### config.mk
export PLATFORM = ihp-sg13g2
export DESIGN_NAME = pwm_ramp_ctrl
export DESIGN_NICKNAME = d
export VERILOG_FILES = /design/src/rtl/pwm_ctrl_pkg.sv /design/src/rtl/step_tick_gen.sv /design/src/rtl/pwm_ramp_ctrl.sv
export SDC_FILE = /design/constraint.sdc
export NUM_CORES = 1
export LEC_CHECK = 0
export BUFFER_PORTS_ARGS = -buffer_cell sg13g2_buf_4
export CAP_MARGIN = 30
export CORE_MARGIN = 25
export CORE_UTILIZATION = 35
export DETAILED_ROUTE_END_ITERATION = 10
export PLACE_DENSITY_LB_ADDON = 0.2
export SETUP_SLACK_MARGIN = 0.3
export SLEW_MARGIN = 15
export SYNTH_ARGS = -nofsm -noshare
export SYNTH_HDL_FRONTEND = slang
export SYNTH_HIERARCHICAL = 1
export SYNTH_SLANG_ARGS = --single-unit
### constraint.sdc
create_clock -name clk -period 3 [get_ports clk]
set_input_delay 0 -clock clk [delete_from_list [all_inputs] [get_ports clk]]
set_output_delay 0 -clock clk [all_outputs]
set_load 0.05 [all_outputs]
### src/rtl/pwm_ctrl_pkg.sv
//-----------------------------------------------------------------------------
// pwm_ctrl_pkg
// Shared types and default sizes for the PWM duty ramp sequencer.
//   ramp_state_t : sequencer state (IDLE, RAMP_UP, RAMP_DN)
//   DUTY_W_DEF   : default duty word width, equal to the PWM 'value' width
//   DIV_W_DEF    : default width of the step-period divider
//-----------------------------------------------------------------------------
`timescale 1ns/1ps

package pwm_ctrl_pkg;

    typedef enum logic [1:0] {
        IDLE    = 2'd0,
        RAMP_UP = 2'd1,
        RAMP_DN = 2'd2
    } ramp_state_t;

    localparam int DUTY_W_DEF = 4;
    localparam int DIV_W_DEF  = 16;

endpackage : pwm_ctrl_pkg

### src/rtl/step_tick_gen.sv
//-----------------------------------------------------------------------------
// step_tick_gen
// Free-running step-period counter. The count advances every clock and
// returns to zero on the cycle it equals 'div', so 'tick' is high once every
// div+1 cycles. 'clr' holds the count at zero; the first tick after 'clr'
// drops therefore arrives div+1 edges after the last cleared edge.
// Ports:
//   clk  in  1      system clock, rising edge
//   rst  in  1      asynchronous active-high reset
//   clr  in  1      synchronous clear of the count
//   div  in  DIV_W  period minus one (all-ones gives 2^DIV_W cycles)
//   tick out 1      high while count == div
//-----------------------------------------------------------------------------
`timescale 1ns/1ps

module step_tick_gen #(
    parameter int DIV_W = 16
) (
    input  logic             clk,
    input  logic             rst,
    input  logic             clr,
    input  logic [DIV_W-1:0] div,
    output logic             tick
);

    logic [DIV_W-1:0] cnt_q;
    logic [DIV_W-1:0] cnt_d;
    logic             tick_s;

    // Equality compare only, so an all-ones divider never needs a wider count.
    always_comb begin
        tick_s = (cnt_q == div);
        if (clr) begin
            cnt_d = {DIV_W{1'b0}};
        end else if (tick_s) begin
            cnt_d = {DIV_W{1'b0}};
        end else begin
            cnt_d = cnt_q + DIV_W'(1);
        end
    end

    // Count register.
    always_ff @(posedge clk or posedge rst) begin
        if (rst) begin
            cnt_q <= {DIV_W{1'b0}};
        end else begin
            cnt_q <= cnt_d;
        end
    end

    assign tick = tick_s;

endmodule : step_tick_gen

### src/rtl/pwm_ramp_ctrl.sv
//-----------------------------------------------------------------------------
// pwm_ramp_ctrl
// Drives the duty word of a PWM block. A start request (taken only in IDLE)
// latches target, step period, breathe mode and the current duty as origin,
// then steps duty one LSB per step period toward the target. In breathe mode
// the endpoints are swapped at each arrival and the ramp bounces until abort.
// Ports:
//   clk       in  1       system clock, rising edge
//   rst       in  1       asynchronous active-high reset
//   start     in  1       ramp request, sampled in IDLE only
//   abort     in  1       return to IDLE from any state, duty holds
//   breathe   in  1       bounce between origin and target (latched at start)
//   target    in  DUTY_W  ramp end value (latched at start)
//   step_div  in  DIV_W   step period minus one (latched at start)
//   duty      out DUTY_W  registered duty word for the PWM 'value' input
//   busy      out 1       registered, high while not IDLE
//   done      out 1       registered one-cycle pulse on reaching an endpoint
//-----------------------------------------------------------------------------
`timescale 1ns/1ps

module pwm_ramp_ctrl
    import pwm_ctrl_pkg::*;
#(
    parameter int DUTY_W = DUTY_W_DEF,
    parameter int DIV_W  = DIV_W_DEF
) (
    input  logic              clk,
    input  logic              rst,
    input  logic              start,
    input  logic              abort,
    input  logic              breathe,
    input  logic [DUTY_W-1:0] target,
    input  logic [DIV_W-1:0]  step_div,
    output logic [DUTY_W-1:0] duty,
    output logic              busy,
    output logic              done
);

    ramp_state_t       state_q, state_d;
    logic [DUTY_W-1:0] duty_q,  duty_d;
    logic [DUTY_W-1:0] tgt_q,   tgt_d;
    logic [DUTY_W-1:0] org_q,   org_d;
    logic [DIV_W-1:0]  div_q,   div_d;
    logic              brth_q,  brth_d;
    logic              busy_q,  busy_d;
    logic              done_q,  done_d;

    logic              tick_s;
    logic              clr_s;
    logic [DUTY_W-1:0] duty_up_s;
    logic [DUTY_W-1:0] duty_dn_s;

    // The counter is held at zero whenever no ramp runs (or one is being
    // aborted), so the start edge leaves it at zero and the first step lands
    // div_q+1 edges later.
    assign clr_s = (state_q == IDLE) || abort;

    step_tick_gen #(
        .DIV_W (DIV_W)
    ) u_step_tick_gen (
        .clk  (clk),
        .rst  (rst),
        .clr  (clr_s),
        .div  (div_q),
        .tick (tick_s)
    );

    // Stepping stops at the endpoint, so these never wrap when used.
    assign duty_up_s = duty_q + DUTY_W'(1);
    assign duty_dn_s = duty_q - DUTY_W'(1);

    // Next-state, duty stepping and endpoint handling.
    always_comb begin
        state_d = state_q;
        duty_d  = duty_q;
        tgt_d   = tgt_q;
        org_d   = org_q;
        div_d   = div_q;
        brth_d  = brth_q;
        done_d  = 1'b0;

        if (abort) begin
            // Abort beats start and suppresses any endpoint pulse.
            state_d = IDLE;
        end else begin
            case (state_q)
                IDLE: begin
                    if (start) begin
                        tgt_d  = target;
                        div_d  = step_div;
                        brth_d = breathe;
                        org_d  = duty_q;
                        if (target > duty_q) begin
                            state_d = RAMP_UP;
                        end else if (target < duty_q) begin
                            state_d = RAMP_DN;
                        end else begin
                            // Already at the target: report arrival at once.
                            done_d = 1'b1;
                        end
                    end else begin
                        state_d = IDLE;
                    end
                end

                RAMP_UP: begin
                    if (tick_s) begin
                        duty_d = duty_up_s;
                        if (duty_up_s == tgt_q) begin
                            done_d = 1'b1;
                            if (brth_q) begin
                                tgt_d   = org_q;
                                org_d   = tgt_q;
                                state_d = RAMP_DN;
                            end else begin
                                state_d = IDLE;
                            end
                        end else begin
                            state_d = RAMP_UP;
                        end
                    end else begin
                        state_d = RAMP_UP;
                    end
                end

                RAMP_DN: begin
                    if (tick_s) begin
                        duty_d = duty_dn_s;
                        if (duty_dn_s == tgt_q) begin
                            done_d = 1'b1;
                            if (brth_q) begin
                                tgt_d   = org_q;
                                org_d   = tgt_q;
                                state_d = RAMP_UP;
                            end else begin
                                state_d = IDLE;
                            end
                        end else begin
                            state_d = RAMP_DN;
                        end
                    end else begin
                        state_d = RAMP_DN;
                    end
                end

                default: begin
                    state_d = IDLE;
                end
            endcase
        end

        // busy is registered alongside state so it tracks state exactly.
        busy_d = (state_d != IDLE);
    end

    // FSM, latched ramp parameters and registered outputs.
    always_ff @(posedge clk or posedge rst) begin
        if (rst) begin
            state_q <= IDLE;
            duty_q  <= {DUTY_W{1'b0}};
            tgt_q   <= {DUTY_W{1'b0}};
            org_q   <= {DUTY_W{1'b0}};
            div_q   <= {DIV_W{1'b0}};
            brth_q  <= 1'b0;
            busy_q  <= 1'b0;
            done_q  <= 1'b0;
        end else begin
            state_q <= state_d;
            duty_q  <= duty_d;
            tgt_q   <= tgt_d;
            org_q   <= org_d;
            div_q   <= div_d;
            brth_q  <= brth_d;
            busy_q  <= busy_d;
            done_q  <= done_d;
        end
    end

    assign duty = duty_q;
    assign busy = busy_q;
    assign done = done_q;

endmodule : pwm_ramp_ctrl

==> reports/qor.yml, run 1 <==
grt:
  gr-usage-metal3_pct: 6.20
  use_metal2_pct: 11.9
  grt_busiest_layer: "Metal2"
  grt_pass1_vias: 2140
  metal4_usage_pct: 0
  grt_overflow: 0
  antenna_found_initial: 0
  grt_max_degree: 9
  track_usage_pct: 4.36
  grt_pass1_wl_mm: 14.0
die:
  die_area_mm2: 0.0285
  pin_count: 31
  nWellTaps: 0
  row_count: 31
  core_mm2: 0.0138
  start_util_pct: 35.8
  die_w_um: 169
  die_height_um: 169
sta:
  worst_pin_slew_ps: 706
  fin_ws_ps: 969
  slew-limit-headroom_pct: 71.8
  period_minus_slack_ps: 2030
  drv_fanout: 0
  finalSetupViolCount: 0
  hold_viol: 0
  tns_ps: 0
  grt_setup_unrepaired: "no"
  max_freq_mhz: 492
  fin_skew_ps: 6.32
  drv_slew: 0
  period_share_pct: 67.7
power:
  p_seq_share_pct: 66.7
  switching_share_pct: 19.3
  combPwrFrac_pct: 16.8
  power_switching_uw: 311
  cellLeakagePower_uw: 0.531
  p_int_uw: 1300
  power.density_mw_per_mm2: 277
  p_clk_share_pct: 16.5
  irDropWorstVdd_v: 0.00328
final_layout:
  nets: 352
  postLayoutCellArea_mm2: 0.00581
  diodes: 0
  drive_gt1_share_pct: 12.7
  utilization_pct: 42.0
  layout_commonest_cell: "dfrbpq_1"
  syn2layout_area_growth_pct: 17.4
  mostFrequentLayoutCells: "dfrbpq_1 (49), buf_4 (39), mux2_1 (33)"
  final_cells: 332
setup_path:
  reg2reg_from: "u_step_tick_gen/cnt_q[0]"
  r2r_slack_ps: 970
  critPathMaxFanout: 8
  r2r_end: "org_q[2]"
  worst_ep_required_time_ps: 3110
  critPathCaptureType: "flip-flop"
  cp.arrival_ps: 2150
  r2r_cells: 8
  worstSetupStartpoint: "u_step_tick_gen/cnt_q[0]"
  path_class: "reg2reg"
  cp-start-kind: "flip-flop"
synth:
  synth_seq_cells: 49
  synth_area_mm2: 0.00495
  yosysSeqAreaShare_pct: 48.5
  syn_inst: 262
  ys_types: 31
  synth_fp_nets: 287
  syn_area_per_cell_um2: 18.9
  ys.warnings.count: 4
detailed_routing:
  num_vias: 2016
  drc: 0
  drtIter0Drc: 90
  wl_per_cell_um: 26.3
  routed_wl_mm: 8.73
  first_pass_iters: 4
  viasPerCell: 6.07
  final_antenna_net_count: 0
worst_hold_path:
  whs_endpoint: "state_q[0]"
  min_from: "target[3]"
  hold_class: "in2reg"
  whs_path_depth: 3
place:
  portBuffers: 30
  gp_congestion: 0.459
  post-place-ws_ps: 953
  dp_cells: 299
  dp_hpwl_mm: 6.71
  placed_area_mm2: 0.00536
clock_network:
  cts_setup_buffers: 0
  clockRootBuffer: "buf_4"
  clk_latency_ps: 230
  cts_resized: 0
  clk_pin_slew_ps: 50
  clkSinkCount: 49
  numCtsBuffers: 9
  cts_buffer_depth: 2
  hold_buffers: 17
  cts_tree: "done"
  h-tree-depth: 3
flow_run:
  cap_violations: 0
run_status:
  status: "finished, final reports clean"
## cells in the mapped netlist
library cell,number,share of area (%)
nand4_1,9,2.0
dfrbpq_1,49,49
buf_16,1,0.92
a221oi_1,3,0.88
xnor2_1,32,9.4
xor2_1,13,3.8
a21o_1,1,0.26
nor4_1,6,1.3
nand3_1,12,2.2
nor3_1,21,3.9
buf_1,6,0.88
nand3b_1,1,0.26
nor2_1,10,1.5
buf_4,2,0.59
or3_1,2,0.51
and4_1,1,0.29
mux2_2,1,0.40
o21ai_1,9,1.7
or2_1,1,0.18
buf_8,1,0.48
buf_2,2,0.37
inv_1,12,1.3
nor4_2,1,0.44
a21oi_1,7,1.3
and2_1,1,0.18
nand2b_1,11,2.0
nor2b_1,5,0.92
nand2_1,7,1.0
mux2_1,33,12
or4_1,1,0.29
nand2_2,1,0.22
## layer usage
| layer | vias to the layer above | part of all wire (%) | routed length, µm |
|---|---|---|---|
| Metal1 | 1090 | - | - |
| Metal2 | 887 | 58 | 5020 |
| Metal3 | 39 | 40 | 3460 |
| Metal4 | 0 | 2.8 | 247 |
| Metal5 | - | 0 | 0 |
## power groups by stage
| stage | Clock [µW] | Combinational (µW) | Sequential (µW) |
|---|---|---|---|
| after global placement | 0 | 259 | 1090 |
| after CTS | 278 | 274 | 1080 |
| after global routing | 305 | 296 | 1090 |
| final | 265 | 271 | 1070 |
| after detailed placement | 0 | 260 | 1090 |
| after floorplan | 0 | 201 | 1070 |
## layout make-up
class,instances,area (µm²)
Fill cell,845,8030
Clock buffer,9,131
Sequential cell,49,2400
Clock inverter,7,38.1
Multi-Input combinational cell,189,2320
Inverter,12,65.3
Timing Repair Buffer,66,851
## cells by family (layout without fill, tap and decap cells)
family | count (synthesis) | after routing | share of synthesized area (%)
XOR/XNOR | 45 | 45 | 13.2
buffers and inverters | 24 | 94 | 4.55
AND/OR/NAND/NOR | 90 | 90 | 17.2
multiplexers | 34 | 34 | 12.5
flip-flops | 49 | 49 | 48.5
AO/OA/AOI/OAI | 20 | 20 | 4.07
## critical path, cell delays in order, from the launching register on
cell and delay, ps:
dfrbpq_1 260, xnor2_1 130, nand4_1 180, nor4_2 280, nand2_1 150, nor2_1 100, o21ai_1 80, a221oi_1 460
mux2_1 280
## flip-flops by register name, summed over array words and instances (netlist names)
| register | cells |
|---|---|
| busy | 1 |
| state_q | 2 |
| div_q | 16 |
| duty | 4 |
| done | 1 |
| tgt_q | 4 |
| u_step_tick_gen/cnt_q | 16 |
| brth_q | 1 |
| org_q | 4 |
## per-stage QoR
step	total power [µW]	hold slack [ps]
2_1_floorplan	1270	131
3_3_place_gp	1350	196
3_5_place_dp	1350	195
4_1_cts	1630	20.3
5_1_grt	1690	26.2
6_report	1610	35.3
## worst max-delay path by stage
stage	depth (start not counted)	slack, ps	end
detailed placement	8	950	org_q[2]
global placement	8	1010	tgt_q[2]
floorplan	10	1310	tgt_q[1]
finish	8	970	org_q[2]
global route	8	750	org_q[2]
CTS	8	950	org_q[2]
Power figures use the tool's default switching activity.
==> run 2, diff against run 1 <==
--- a/config.mk
+++ b/config.mk
@@ -5,6 +5,7 @@
 export SDC_FILE = /design/constraint.sdc
 export NUM_CORES = 1
 export LEC_CHECK = 0
+export ABC_AREA = 1
 export BUFFER_PORTS_ARGS = -buffer_cell sg13g2_buf_4
 export CAP_MARGIN = 30
 export CORE_MARGIN = 25
==> constraint.sdc (replaced) <==
create_clock -name clk -period 1.95 [get_ports clk]
set_input_delay 0 -clock clk [delete_from_list [all_inputs] [get_ports clk]]
set_output_delay 0 -clock clk [all_outputs]
set_load 0.05 [all_outputs]
==> reports/qor.yml, run 2 <==
sta:
  holdWs_ps: 23.5
  hold_viol: 0
  drv_slew: 0
  period_share_pct: 78.1
  tns_ps: 0
  fin_skew_ps: 6.76
  worst_pin_slew_ps: 240
  drv_fanout: 0
  fin_ws_ps: 427
  finalSetupViolCount: 0
  grt_setup_unrepaired: "yes"
  slew-limit-headroom_pct: 90.4
  max_freq_mhz: 657
  period_minus_slack_ps: 1520
synth:
  synth_top_area_cell: "dfrbpq_1"
  yosysMostFrequentCell: "dfrbpq_1"
  synth_compound_area_share_pct: 4.20
  synth_fp_nets: 345
  synth_top_area_share_pct: 47.9
  synth-xor-area-share_pct: 6.08
  syn_area_per_cell_um2: 15.7
  yosys-top-cells-area: "dfrbpq_1 (48%), mux2_1 (6.2%), nand2_1 (5.9%)"
  ys.flop_type: "dfrbpq_1"
  synth_area_mm2: 0.00501
  synth_seq_cells: 49
  synth_comb_area_leader: "simple AND/OR/NAND/NOR gates"
  synthSimpleGateAreaFrac_pct: 29.2
  ys_top_cells_by_count: "dfrbpq_1 (49), nand2_1 (41), nor2_1 (39)"
  syn_inst: 320
  ys.warnings.count: 4
  muxShareOfSynthArea_pct: 6.15
  yosysSeqAreaShare_pct: 47.9
  ys_types: 30
grt:
  grt_pass1_wl_mm: 14.8
  antenna_found_initial: 0
  grt_busiest_layer: "Metal2"
  track_usage_pct: 4.59
  use_metal2_pct: 10.3
  grt_max_degree: 9
  gr-usage-metal3_pct: 8.24
  grt_pass1_vias: 2441
  grt_overflow: 0
  metal4_usage_pct: 0
clock_network:
  clk_latency_ps: 240
  cts_tree: "done"
  numCtsBuffers: 9
  clk_pin_slew_ps: 50
  h-tree-depth: 3
  cts_buffer_depth: 2
  clockRootBuffer: "buf_4"
  clkSinkCount: 49
power:
  cellLeakagePower_uw: 0.523
  power.total_uw: 3020
  irDropWorstVdd_v: 0.00999
  power.density_mw_per_mm2: 502
detailed_routing:
  drtIter0Drc: 63
  viasPerCell: 5.52
  num_vias: 2207
  drc: 0
  wl_metal4_um: 68
  wl_metal3_mm: 4.28
  metal2Wirelength_mm: 4.64
  first_pass_iters: 5
  wl_per_cell_um: 22.5
  final_antenna_net_count: 0
  routed_wl_mm: 8.99
final_layout:
  largest_registers: "div_q (16), u_step_tick_gen/cnt_q (16)"
  layout_commonest_cell: "dfrbpq_1"
  utilization_pct: 43.0
  diodes: 0
  syn2layout_area_growth_pct: 19.8
  drive_gt1_share_pct: 21.8
  mostFrequentLayoutCells: "dfrbpq_1 (49), inv_1 (43), nand2_1 (40), buf_4 (40), nor2_1 (38)"
  nets: 420
die:
  core_mm2: 0.0139
  die_w_um: 170
  nWellTaps: 0
  row_count: 31
  die_height_um: 170
  start_util_pct: 35.9
  pin_count: 31
  die_area_mm2: 0.0288
place:
  post-place-ws_ps: 279
  portBuffers: 30
  gp_congestion: 0.491
  dp_hpwl_mm: 6.98
worst_hold_path:
  hold_class: "in2reg"
run_status:
  status: "finished, final reports clean"
setup_path:
  critPathMaxFanout: 4
  path_class: "reg2reg"
  worst_ep_required_time_ps: 2060
  cp.arrival_ps: 1640
  cp-start-kind: "flip-flop"
  critPathCaptureType: "flip-flop"
flow_run:
  cap_violations: 0
run 2: power by group:
group	switching [µW]	internal [µW]
sequential	140	1710
clock	226	181
combinational	405	357
run 2: logic make-up (layout without fill, tap and decap cells):
group                  after synthesis  count (layout)
flip-flops                          49              49
AO/OA/AOI/OAI                       22              22
AND/OR/NAND/NOR                    166             166
buffers and inverters               45             125
multiplexers                        17              17
XOR/XNOR                            21              21
run 2: repair_timing:
action | in CTS | in global routing
hold endpoints to repair | 19 | 0
hold buffers | 18 | 0
resized for setup | 1 | 4
endpoints found under the setup margin | 9 | 14
setup buffers | 3 | 2
pin swaps | 1 | 6
run 2: final cells by class:
class	count	area, µm²
Clock buffer	9	131
Clock inverter	7	38.1
Fill cell	879	7950
Inverter	38	214
Multi-Input combinational cell	226	2310
Sequential cell	49	2400
Timing Repair Buffer	71	911
run 2: final timing paths:
kind                                              to  cells past startpoint  slack [ps]                     start
max                        u_step_tick_gen/cnt_q[15]                     11         430  u_step_tick_gen/cnt_q[0]
min                                       state_q[1]                      4          20                     abort
max reg2reg                u_step_tick_gen/cnt_q[15]                     11         430  u_step_tick_gen/cnt_q[0]
min reg2reg                                 org_q[2]                      2         300                  org_q[2]
max in group asynchronous   u_step_tick_gen/cnt_q[1]                      5        1000                       rst
min in group asynchronous  u_step_tick_gen/cnt_q[14]                      3         390                       rst
run 2: critical path: stages (launching register included):
cell and delay (ps):
dfrbpq_1 230, nand2_2 80, nor3_2 140, nand4_1 130
buf_2 110, nor3_2 120, nand4_1 130, buf_2 110
nor3_2 140, nand2_2 80, nand2b_2 30, nor2b_2 100
run 2: per-stage QoR:
stage / cells / instance area, µm²
final: 400 / 6000
after global placement: 361 / 5470
after detailed placement: 361 / 5470
after CTS: 398 / 5960
after global routing: 400 / 6000
after floorplan: 320 / 5010
run 2: layer usage:
metal | vias up | share of wire (%)
Metal1 | 1223 | -
Metal2 | 971 | 52
Metal3 | 13 | 48
Metal4 | 0 | 0.76
Metal5 | - | 0
==> run 3, diff against run 2 <==
==> constraint.sdc (replaced) <==
create_clock -name clk -period 1.25 [get_ports clk]
set_input_delay 0 -clock clk [delete_from_list [all_inputs] [get_ports clk]]
set_output_delay 0 -clock clk [all_outputs]
set_load 0.05 [all_outputs]
==> reports/qor.yml, run 3 (synthesized netlist as in run 2, its figures left out) <==
die:
  die_w_um: 170
  nWellTaps: 0
  row_count: 31
  pin_count: 31
  core_mm2: 0.0139
  start_util_pct: 35.9
  die_height_um: 170
  die_area_mm2: 0.0288
setup_path:
  path_cells: "xnor2_1, and3_1, nand4_1, buf_2, nor4_2, nand2_2, nor2_2, a21oi_2, buf_1, inv_1, nand3_1, buf_4, nand2_2, nand2_1"
  slowest_stage: "dfrbpq_2"
  crit_family: "simple AND/OR/NAND/NOR gates"
  path_buf_inv: 4
  slowest_delay_ps: 200
  cp-start-kind: "flip-flop"
  cp.arrival_ps: 1620
  crit_path_frequent_cell: "nand2_2"
  path_class: "reg2reg"
  critPathMaxFanout: 8
  critPathCaptureType: "flip-flop"
  worst_ep_required_time_ps: 1370
grt:
  grt_max_degree: 9
  track_usage_pct: 4.71
  antenna_found_initial: 0
  grt_pass1_wl_mm: 15.5
  grt_pass1_vias: 2686
  grt_overflow: 0
sta:
  fin_skew_ps: 8.33
  holdWs_ps: 41.0
  period_minus_slack_ps: 1500
  worst_pin_slew_ps: 228
  hold_viol: 0
  period_share_pct: 120
  grt_setup_unrepaired: "yes"
  max_freq_mhz: 667
  drv_fanout: 0
  finalSetupViolCount: 32
  slew-limit-headroom_pct: 90.9
  drv_slew: 0
  fin_ws_ps: -249
  tns_ps: -4960
power:
  cellLeakagePower_uw: 0.483
  irDropWorstVdd_v: 0.0113
  power.density_mw_per_mm2: 728
place:
  post-place-ws_ps: -255
  portBuffers: 30
  dp_hpwl_mm: 7.09
  gp_congestion: 0.473
clock_network:
  cts_tree: "done"
  h-tree-depth: 3
  clk_pin_slew_ps: 60
  clk_latency_ps: 240
  numCtsBuffers: 9
  clkSinkCount: 49
  clockRootBuffer: "buf_4"
  cts_buffer_depth: 2
final_layout:
  layout_commonest_cell: "buf_1"
  nets: 490
  mostFrequentLayoutCells: "buf_1 (70), buf_4 (42), nand2_1 (39)"
  largest_registers: "div_q (16), u_step_tick_gen/cnt_q (16)"
  drive_gt1_share_pct: 31.3
  syn2layout_area_growth_pct: 37.4
  diodes: 0
detailed_routing:
  drtIter0Drc: 62
  drc: 0
  num_vias: 2435
  first_pass_iters: 4
  final_antenna_net_count: 0
  routed_wl_mm: 9.46
  viasPerCell: 5.18
  wl_per_cell_um: 20.1
run_status:
  status: "finished, violations left"
  violations: "negative setup slack"
flow_run:
  cap_violations: 0
worst_hold_path:
  hold_class: "in2reg"
## run 3: cell types whose count changed in the layout (fill, tap and decap cells not counted), moves of 3 or more
cell	delta
buf_1	+52
dfrbpq_1	-15
dfrbpq_2	+15
nor3_1	-10
nor3_2	+10
buf_2	+9
nor2_1	-7
nor2_2	+7
inv_1	-6
buf_8	+5
inv_2	+4
buf_16	+3
## run 3: routing by layer
metal | routed length, µm | GRT usage [%] | vias up | part of all wire, %
Metal1 | - | - | 1364 | -
Metal2 | 4930 | 11.0 | 1047 | 52
Metal3 | 4360 | 8.17 | 22 | 46
Metal4 | 143 | 0 | 2 | 1.5
Metal5 | 25 | 0 | - | 0.26
## run 3: path summary, 6_finish.rpt
kind	end	depth (start not counted)	slack (ps)	startpoint
min in group asynchronous	state_q[0]	2	80	rst
worst max register to register	org_q[2]	14	-250	u_step_tick_gen/cnt_q[2]
worst min register to register	u_step_tick_gen/cnt_q[0]	1	290	u_step_tick_gen/cnt_q[0]
worst min-delay path	state_q[1]	4	40	abort
worst max-delay path	org_q[2]	14	-250	u_step_tick_gen/cnt_q[2]
max in group asynchronous	div_q[10]	4	810	rst
## run 3: repair_timing
action,CTS,global route
hold buffers,17,0
pin swaps,20,10
setup buffers,14,6
gates resized for setup,50,7
endpoints found under the hold margin,17,0
endpoints found under the setup margin,49,49
## run 3: through the flow
stage / power [µW] / area (µm²) / cells / util, %
finish: 5010 / 6890 / 470 / 49.4
floorplan: 3790 / 5090 / 320 / -
global placement: 4210 / 5980 / 417 / 42.9
CTS: 5030 / 6820 / 464 / 48.9
detailed placement: 4210 / 5980 / 417 / 42.9
global route: 5300 / 6890 / 470 / 49.4
## run 3: worst register-to-register path: stages (launching register included)
cell,delay (ps)
dfrbpq_2,200
xnor2_1,90
and3_1,140
nand4_1,90
buf_2,110
nor4_2,170
nand2_2,90
nor2_2,60
a21oi_2,70
buf_1,80
inv_1,30
nand3_1,70
buf_4,120
nand2_2,40
nand2_1,40
## run 3: final cells by class
type                       instances  area, µm²
fill                             826       7060
clock inverter                     7       38.1
sequential                        49       2430
inverter                          38        232
clock buffer                       9        131
multi-input combinational        226       2420
timing repair buffer             141       1640
## run 3: power by group
group | switching, µW | internal (µW) | total [µW]
combinational | 719 | 766 | 1490
sequential | 194 | 2680 | 2870
clock | 372 | 283 | 655
